File: src/rtl/multicycle_ctrl_if.sv
// Instruction-field and control-strobe bundle between the multicycle datapath and its controller.
// master = datapath side, slave = controller side.
interface multicycle_ctrl_if #(
  parameter int unsigned ALU_CTRL_W = 2
) ();
  logic [3:0]            Cond;
  logic [1:0]            Op;
  logic [5:0]            Funct;
  logic [3:0]            Rd;
  logic [3:0]            ALUFlags;

  logic                  PCWrite;
  logic                  AdrSrc;
  logic                  MemW;
  logic                  IRWrite;
  logic                  RegW;
  logic                  ALUSrcA;
  logic [1:0]            ResultSrc;
  logic [1:0]            ALUSrcB;
  logic [1:0]            ImmSrc;
  logic [1:0]            RegSrc;
  logic [ALU_CTRL_W-1:0] ALUControl;
  logic [3:0]            State;

  modport master (
    output Cond, Op, Funct, Rd, ALUFlags,
    input  PCWrite, AdrSrc, MemW, IRWrite, RegW, ALUSrcA,
    input  ResultSrc, ALUSrcB, ImmSrc, RegSrc, ALUControl, State
  );

  modport slave (
    input  Cond, Op, Funct, Rd, ALUFlags,
    output PCWrite, AdrSrc, MemW, IRWrite, RegW, ALUSrcA,
    output ResultSrc, ALUSrcB, ImmSrc, RegSrc, ALUControl, State
  );
endinterface

File: src/rtl/multicycle_ctrl.sv
// Multicycle ARM-subset controller FSM with internal NZCV flag register.
// Define MULTICYCLE_COND_EXEC_EN to honour the Cond field; otherwise every instruction executes.
module multicycle_ctrl #(
  parameter int unsigned ALU_CTRL_W = 2,
  parameter int unsigned FETCH_WAIT = 0
) (
  input logic               CLK,
  input logic               RESETn,
  multicycle_ctrl_if.slave  bus
);

  typedef enum logic [3:0] {
    StFetch   = 4'd0,
    StDecode  = 4'd1,
    StMemAdr  = 4'd2,
    StMemRd   = 4'd3,
    StMemWb   = 4'd4,
    StMemWr   = 4'd5,
    StExecR   = 4'd6,
    StExecI   = 4'd7,
    StAluWb   = 4'd8,
    StBranch  = 4'd9
  } state_e;

  state_e     state_q, state_d;
  logic [3:0] cnt_q, cnt_d;
  logic [3:0] flags_q, flags_d;
  logic       condexr_q, condexr_d;
  logic       cond_ex;

  logic [3:0] cmd;
  logic       is_add, is_sub, is_and, is_orr, is_cmp, is_arith, cmd_valid, rd_pc;

  assign cmd       = bus.Funct[4:1];
  assign is_add    = (cmd == 4'b0100);
  assign is_sub    = (cmd == 4'b0010);
  assign is_and    = (cmd == 4'b0000);
  assign is_orr    = (cmd == 4'b1100);
  assign is_cmp    = (cmd == 4'b1010);
  assign is_arith  = is_add | is_sub | is_cmp;
  assign cmd_valid = is_arith | is_and | is_orr;
  assign rd_pc     = (bus.Rd == 4'd15);

`ifdef MULTICYCLE_COND_EXEC_EN
  logic fn, fz, fc, fv;
  assign {fn, fz, fc, fv} = flags_q;

  always_comb begin
    cond_ex = 1'b1;
    case (bus.Cond)
      4'b0000: cond_ex = fz;
      4'b0001: cond_ex = ~fz;
      4'b0010: cond_ex = fc;
      4'b0011: cond_ex = ~fc;
      4'b0100: cond_ex = fn;
      4'b0101: cond_ex = ~fn;
      4'b0110: cond_ex = fv;
      4'b0111: cond_ex = ~fv;
      4'b1000: cond_ex = fc & ~fz;
      4'b1001: cond_ex = ~fc | fz;
      4'b1010: cond_ex = (fn == fv);
      4'b1011: cond_ex = (fn != fv);
      4'b1100: cond_ex = ~fz & (fn == fv);
      4'b1101: cond_ex = fz | (fn != fv);
      default: cond_ex = 1'b1;
    endcase
  end
`else
  // Flags are still tracked so enabling the macro later needs no datapath change.
  logic unused_cond;
  assign unused_cond = ^{bus.Cond, flags_q};
  assign cond_ex     = 1'b1;
`endif

  always_ff @(posedge CLK) begin
    if (!RESETn) begin
      state_q   <= StFetch;
      cnt_q     <= 4'd0;
      flags_q   <= 4'd0;
      condexr_q <= 1'b0;
    end else begin
      state_q   <= state_d;
      cnt_q     <= cnt_d;
      flags_q   <= flags_d;
      condexr_q <= condexr_d;
    end
  end

  logic       pcw, adrsrc, memw, irw, regw, alusrca;
  logic [1:0] ressrc, alusrcb, alu_ctrl;

  always_comb begin
    state_d   = state_q;
    cnt_d     = cnt_q;
    flags_d   = flags_q;
    condexr_d = condexr_q;
    pcw       = 1'b0;
    adrsrc    = 1'b0;
    memw      = 1'b0;
    irw       = 1'b0;
    regw      = 1'b0;
    alusrca   = 1'b0;
    ressrc    = 2'b00;
    alusrcb   = 2'b00;
    alu_ctrl  = 2'b00;

    unique case (state_q)
      StFetch: begin
        if (cnt_q == 4'(FETCH_WAIT)) begin
          cnt_d   = 4'd0;
          state_d = StDecode;
          irw     = 1'b1;
          pcw     = 1'b1;
          alusrca = 1'b1;
          alusrcb = 2'b10;
          ressrc  = 2'b10;
        end else begin
          cnt_d = cnt_q + 4'd1;
        end
      end
      StDecode: begin
        alusrca   = 1'b1;
        alusrcb   = 2'b10;
        ressrc    = 2'b10;
        condexr_d = cond_ex;
        case (bus.Op)
          2'b00:   state_d = bus.Funct[5] ? StExecI : StExecR;
          2'b01:   state_d = StMemAdr;
          2'b10:   state_d = StBranch;
          default: state_d = StFetch;
        endcase
      end
      StMemAdr: state_d = bus.Funct[0] ? StMemRd : StMemWr;
      StMemRd: begin
        adrsrc  = 1'b1;
        state_d = StMemWb;
      end
      StMemWr: begin
        adrsrc  = 1'b1;
        memw    = condexr_q;
        state_d = StFetch;
      end
      StMemWb: begin
        ressrc  = 2'b01;
        regw    = condexr_q & ~is_cmp & ~rd_pc;
        pcw     = condexr_q & rd_pc;
        state_d = StFetch;
      end
      StExecR, StExecI: begin
        if (is_add)                alu_ctrl = 2'b00;
        else if (is_sub || is_cmp) alu_ctrl = 2'b01;
        else if (is_and)           alu_ctrl = 2'b10;
        else if (is_orr)           alu_ctrl = 2'b11;
        if (condexr_q && cmd_valid && (bus.Funct[0] || is_cmp)) begin
          flags_d[3:2] = bus.ALUFlags[3:2];
          if (is_arith) flags_d[1:0] = bus.ALUFlags[1:0];
        end
        state_d = StAluWb;
      end
      StAluWb: begin
        regw    = condexr_q & cmd_valid & ~is_cmp & ~rd_pc;
        pcw     = condexr_q & cmd_valid & ~is_cmp & rd_pc;
        state_d = StFetch;
      end
      StBranch: begin
        alusrcb = 2'b01;
        ressrc  = 2'b10;
        pcw     = condexr_q;
        state_d = StFetch;
      end
      default: state_d = StFetch;
    endcase
  end

  // Strobes are masked while reset is held, since reset only takes effect at the next edge.
  always_comb begin
    bus.PCWrite    = pcw & RESETn;
    bus.MemW       = memw & RESETn;
    bus.IRWrite    = irw & RESETn;
    bus.RegW       = regw & RESETn;
    bus.AdrSrc     = adrsrc;
    bus.ALUSrcA    = alusrca;
    bus.ResultSrc  = ressrc;
    bus.ALUSrcB    = alusrcb;
    bus.ALUControl = ALU_CTRL_W'(alu_ctrl);
    bus.State      = state_q;
    case (bus.Op)
      2'b01:   bus.ImmSrc = 2'b01;
      2'b10:   bus.ImmSrc = 2'b10;
      default: bus.ImmSrc = 2'b00;
    endcase
    bus.RegSrc = {(bus.Op == 2'b01) & ~bus.Funct[0], (bus.Op == 2'b10)};
  end

endmodule
File: src/flat_wrapper.sv
// flat-port wrapper written by rule: the top's interface ports become plain ports
module multicycle_ctrl_flat 
#(
  parameter int unsigned ALU_CTRL_W = 2,
  parameter int unsigned FETCH_WAIT = 0
)
  (CLK, RESETn, bus_Cond, bus_Op, bus_Funct, bus_Rd, bus_ALUFlags, bus_PCWrite, bus_AdrSrc, bus_MemW, bus_IRWrite, bus_RegW, bus_ALUSrcA, bus_ResultSrc, bus_ALUSrcB, bus_ImmSrc, bus_RegSrc, bus_ALUControl, bus_State);
  multicycle_ctrl_if #(.ALU_CTRL_W(ALU_CTRL_W)) bus_i ();
  input logic CLK;
  input logic RESETn;
  input wire logic [$bits(bus_i.Cond)-1:0] bus_Cond;
  input wire logic [$bits(bus_i.Op)-1:0] bus_Op;
  input wire logic [$bits(bus_i.Funct)-1:0] bus_Funct;
  input wire logic [$bits(bus_i.Rd)-1:0] bus_Rd;
  input wire logic [$bits(bus_i.ALUFlags)-1:0] bus_ALUFlags;
  output wire logic [$bits(bus_i.PCWrite)-1:0] bus_PCWrite;
  output wire logic [$bits(bus_i.AdrSrc)-1:0] bus_AdrSrc;
  output wire logic [$bits(bus_i.MemW)-1:0] bus_MemW;
  output wire logic [$bits(bus_i.IRWrite)-1:0] bus_IRWrite;
  output wire logic [$bits(bus_i.RegW)-1:0] bus_RegW;
  output wire logic [$bits(bus_i.ALUSrcA)-1:0] bus_ALUSrcA;
  output wire logic [$bits(bus_i.ResultSrc)-1:0] bus_ResultSrc;
  output wire logic [$bits(bus_i.ALUSrcB)-1:0] bus_ALUSrcB;
  output wire logic [$bits(bus_i.ImmSrc)-1:0] bus_ImmSrc;
  output wire logic [$bits(bus_i.RegSrc)-1:0] bus_RegSrc;
  output wire logic [$bits(bus_i.ALUControl)-1:0] bus_ALUControl;
  output wire logic [$bits(bus_i.State)-1:0] bus_State;
  assign bus_i.Cond = bus_Cond;
  assign bus_i.Op = bus_Op;
  assign bus_i.Funct = bus_Funct;
  assign bus_i.Rd = bus_Rd;
  assign bus_i.ALUFlags = bus_ALUFlags;
  assign bus_PCWrite = bus_i.PCWrite;
  assign bus_AdrSrc = bus_i.AdrSrc;
  assign bus_MemW = bus_i.MemW;
  assign bus_IRWrite = bus_i.IRWrite;
  assign bus_RegW = bus_i.RegW;
  assign bus_ALUSrcA = bus_i.ALUSrcA;
  assign bus_ResultSrc = bus_i.ResultSrc;
  assign bus_ALUSrcB = bus_i.ALUSrcB;
  assign bus_ImmSrc = bus_i.ImmSrc;
  assign bus_RegSrc = bus_i.RegSrc;
  assign bus_ALUControl = bus_i.ALUControl;
  assign bus_State = bus_i.State;
  multicycle_ctrl #(.ALU_CTRL_W(ALU_CTRL_W), .FETCH_WAIT(FETCH_WAIT)) u_core (.CLK(CLK), .RESETn(RESETn), .bus(bus_i));
endmodule
File: config.mk
export PLATFORM = ihp-sg13g2
export DESIGN_NAME = multicycle_ctrl_flat
export DESIGN_NICKNAME = d
export VERILOG_FILES = /design/src/rtl/multicycle_ctrl_if.sv /design/src/rtl/multicycle_ctrl.sv /design/src/flat_wrapper.sv
export SDC_FILE = /design/constraint.sdc
export NUM_CORES = 1
export LEC_CHECK = 0
export BUFFER_PORTS_ARGS = -buffer_cell sg13g2_buf_2
export CELL_PAD_IN_SITES_DETAIL_PLACEMENT = 2
export CELL_PAD_IN_SITES_GLOBAL_PLACEMENT = 2
export CORE_ASPECT_RATIO = 1.2
export CORE_MARGIN = 20
export CORE_UTILIZATION = 23
export DETAILED_ROUTE_END_ITERATION = 7
export PLACE_DENSITY_LB_ADDON = 0.1
export SLEW_MARGIN = 20
export SYNTH_ARGS = -nofsm -noshare
export SYNTH_HDL_FRONTEND = slang
export SYNTH_SLANG_ARGS = --single-unit
File: constraint.sdc
create_clock -name CLK -period 0.9 [get_ports CLK]
set_input_delay 0.045 -clock CLK [delete_from_list [all_inputs] [get_ports CLK]]
set_output_delay 0.045 -clock CLK [all_outputs]
set_load 0.05 [all_outputs]
==> results.sh <==
export IMPL_final_hold_viol_count=0
export IMPL_period_minus_slack_ns=1.15
export IMPL_max_cap_violations=0
export IMPL_area_growth_synth_to_final_pct=77.5
export IMPL_power_static_leakage_uw=0.190
export IMPL_worst_ep_required_time_ns=0.85
export IMPL_footprint_of_the_multi_input_gates_um2=816
export IMPL_ys_ff_latch=9
export IMPL_critPathLaunchType="register"
export IMPL_number_of_antenna_violations_at_the_first_check_in_global_routing=0
export IMPL_port_buffers=33
export IMPL_ctsHoldBuffers=0
export IMPL_place_gp_congestion=0.503
export IMPL_routed_length_on_metal3_mm=1.75
export IMPL_detailed_place_hpwl_mm=3.38
export IMPL_floorplan_die_area_um2=13000
export IMPL_mappedNetlistArea_um2=1250
export IMPL_route_layer_metal2_wl_mm=2.92
export IMPL_holdWs_ns=0.0822
export IMPL_worst_endpoint_arrival_ns=1.10
export IMPL_layoutNonFillerInstCount=162
export IMPL_setup_worst_path_end_class="output pin"
export IMPL_holdCritPathClass="in2reg"
export IMPL_cts_root_to_sink_buffers=2
export IMPL_sinks_on_clock_net=9
export IMPL_detailroute_wirelength_metal4_um=2
export IMPL_powerDensity_nw_per_um2=631
export IMPL_core_rowCount=20
export IMPL_status="complete, but fails checks"
export IMPL_rsz0062_at_grt="true"
export IMPL_tritoncts="built"
export IMPL_setup_slack_ns=-0.248
export IMPL_layout_cells_most_common_list="sg13g2_buf_2, sg13g2_buf_8, sg13g2_buf_1"
export IMPL_cts_root_buffer_cell="sg13g2_buf_4"
export IMPL_worstPathMaxFanout=3
export IMPL_avgSynthCellArea_um2=13.8
export IMPL_ios=42
export IMPL_area_used_by_sequential_logic_in_the_layout_um2=454
export IMPL_via_count_of_the_first_global_routing_pass=926
export IMPL_vias=831
export IMPL_post_layout_utilization_of_the_core_pct=44.1
export IMPL_timing_setup_tns_ns=-2.36
export IMPL_clock_power_share_pct=17.1
export IMPL_post_route_drc_count=0
export IMPL_number_of_max_fanout_violations_in_the_final_report=0
export IMPL_synth_area_top_cells="sg13g2_dfrbpq_1, sg13g2_nor2_1, sg13g2_nand2b_1"
export IMPL_cts_htree_levels=1
export IMPL_floorplan_die_width_um=107
export IMPL_place_detailed_instances=145
export IMPL_violations="negative setup slack"
export IMPL_skew_ns=0.000637
export IMPL_synth_top_area_share_pct=35.2
export IMPL_report_final_setup_viol=19
export IMPL_report_final_slew_viol_count=0
export IMPL_nWellTaps=0
export IMPL_yosys_area_top_type="sg13g2_dfrbpq_1"
export IMPL_worst_pin_slew_ns=0.212
export IMPL_grt_overflow_total=0
export IMPL_clkLatencyLatePin_ns=0.17
export IMPL_intPower_uw=981
export IMPL_grt_first_pass_wirelength_mm=6.65
export IMPL_p_total_uw=1400
export IMPL_drt_wl_total_mm=4.67
export IMPL_vdd_drop_max_mv=11.5
export IMPL_final_layout_size_suffix_gt1_share_pct=48.8
export IMPL_floorplan_initialDensity_pct=24.8
export IMPL_power_share_sequential_pct=42.0
export IMPL_power_switching_uw=422
export IMPL_ant_nets=0
export IMPL_synth_seq_area_share_pct=35.2
export IMPL_number_of_drc_violations_after_detailed_routing_iteration_0=44
export IMPL_syn_instance_count=91
export IMPL_rrSetupSlack_ns=-0.23
export IMPL_cts_buffers_inserted=3
export IMPL_n_antenna_cell=0
export IMPL_die_y_um=121
export IMPL_dr_pass1_iters=3
export IMPL_switching_share_pct=30.1
export IMPL_clk_pin_slew_ns=0.04
export IMPL_final_nets=185
export IMPL_critical_path_class="reg2out"
export IMPL_core_area_um2=5040
export IMPL_maximum_number_of_pins_on_one_net_before_global_route_repair=9
export IMPL_comb_power_share_pct=41.0
export IMPL_vias_per_cell=5.13
export IMPL_layout_cells_most_common="sg13g2_buf_2"
export IMPL_yosysUniqueCellTypes=26
export IMPL_relSlewSlack_pct=91.6
export IMPL_filler_cell_count=344
export IMPL_synth_warnings=1
export IMPL_detail_route_wl_per_cell_um=28.8
export IMPL_grt_total_usage_pct=4.88
export IMPL_layout_worst_path_cycle_share_pct=128
export IMPL_max_freq_ghz=0.871
==> area by class of cell <==
type                    instances  share of cell area, %
flip-flops and latches          9                   20.4
tie cells                       9                   2.94
repair buffers                 65                   37.0
multi-input cells              72                   36.7
clock buffers                   3                   1.96
inverters                       3                  0.735
clock inverters                 1                  0.245
==> critical path, stage by stage (launching register included) <==
cell and delay [ns]:
sg13g2_dfrbpq_2 0.20, sg13g2_buf_8 0.08, sg13g2_nor4_2 0.21, sg13g2_a22oi_1 0.11, sg13g2_o21ai_1 0.15, sg13g2_buf_4 0.17
==> cells in the mapped netlist, drive strengths merged <==
cell / count
a221oi: 3
nand4: 3
inv: 3
a22oi: 1
and3: 1
a21oi: 4
nand2b: 7
dfrbpq: 9
and2: 2
o21ai: 6
nor2: 10
buf: 6
nor2b: 7
or3: 1
xnor2: 1
nor4: 6
nor3: 3
xor2: 3
or2: 3
nand2: 6
tiehi: 1
nand3: 2
or4: 1
nand3b: 2
==> state kept, by name, summed over array words and instances, names as in the netlist <==
signal and flops:
u_core.bus.State 4, u_core.condexr_q 1, u_core.cnt_q 4
==> power groups by stage <==
stage	clock (µW)	sequential, µW	combinational [µW]
floorplan	0	615	241
global placement	0	593	369
detailed placement	0	593	375
CTS	232	587	494
global route	254	590	607
finish	239	589	575
==> routing by layer <==
metal / share of wire, % / global-route usage (%)
Metal2: 63 / 13.9
Metal5: 0 / 0
Metal3: 37 / 6.51
Metal4: 0.043 / 0
==> repair_timing <==
item / in CTS / in global routing
endpoints found under the hold margin: 0 / 0
pin swaps: 11 / 11
setup buffers: 12 / 3
setup endpoints to repair: 17 / 20
cloned: 0 / 0
resized for setup: 44 / 12
==> path summary, 6_finish.rpt <==
kind                                           from                  end  depth (start not counted)
worst max-delay path            u_core.bus.State[2]          bus_PCWrite                          5
worst min-delay path                   bus_Funct[0]  u_core.bus.State[1]                          3
worst max register to register  u_core.bus.State[2]      u_core.cnt_q[3]                          6
worst min register to register  u_core.bus.State[0]  u_core.bus.State[0]                          2
==> per-stage QoR <==
step | setup slack, ns | cell area (µm²)
after floorplan | -0.424 | 1410
after global placement | -0.0403 | 1740
after detailed placement | -0.0564 | 1740
after CTS | -0.171 | 2140
after global routing | -0.298 | 2220
final | -0.248 | 2220
==> kinds of logic (layout without fill, tap and decap cells) <==
group	Yosys count	in the layout	share of synthesized area (%)
AO/OA/AOI/OAI	14	14	11.6
AND/OR/NAND/NOR	54	54	40.6
flip-flops	9	9	35.2
XOR/XNOR	4	4	4.64
other	1	9	0.580
buffers and inverters	9	72	7.39
Note: power is estimated with default switching activity, not from simulation.
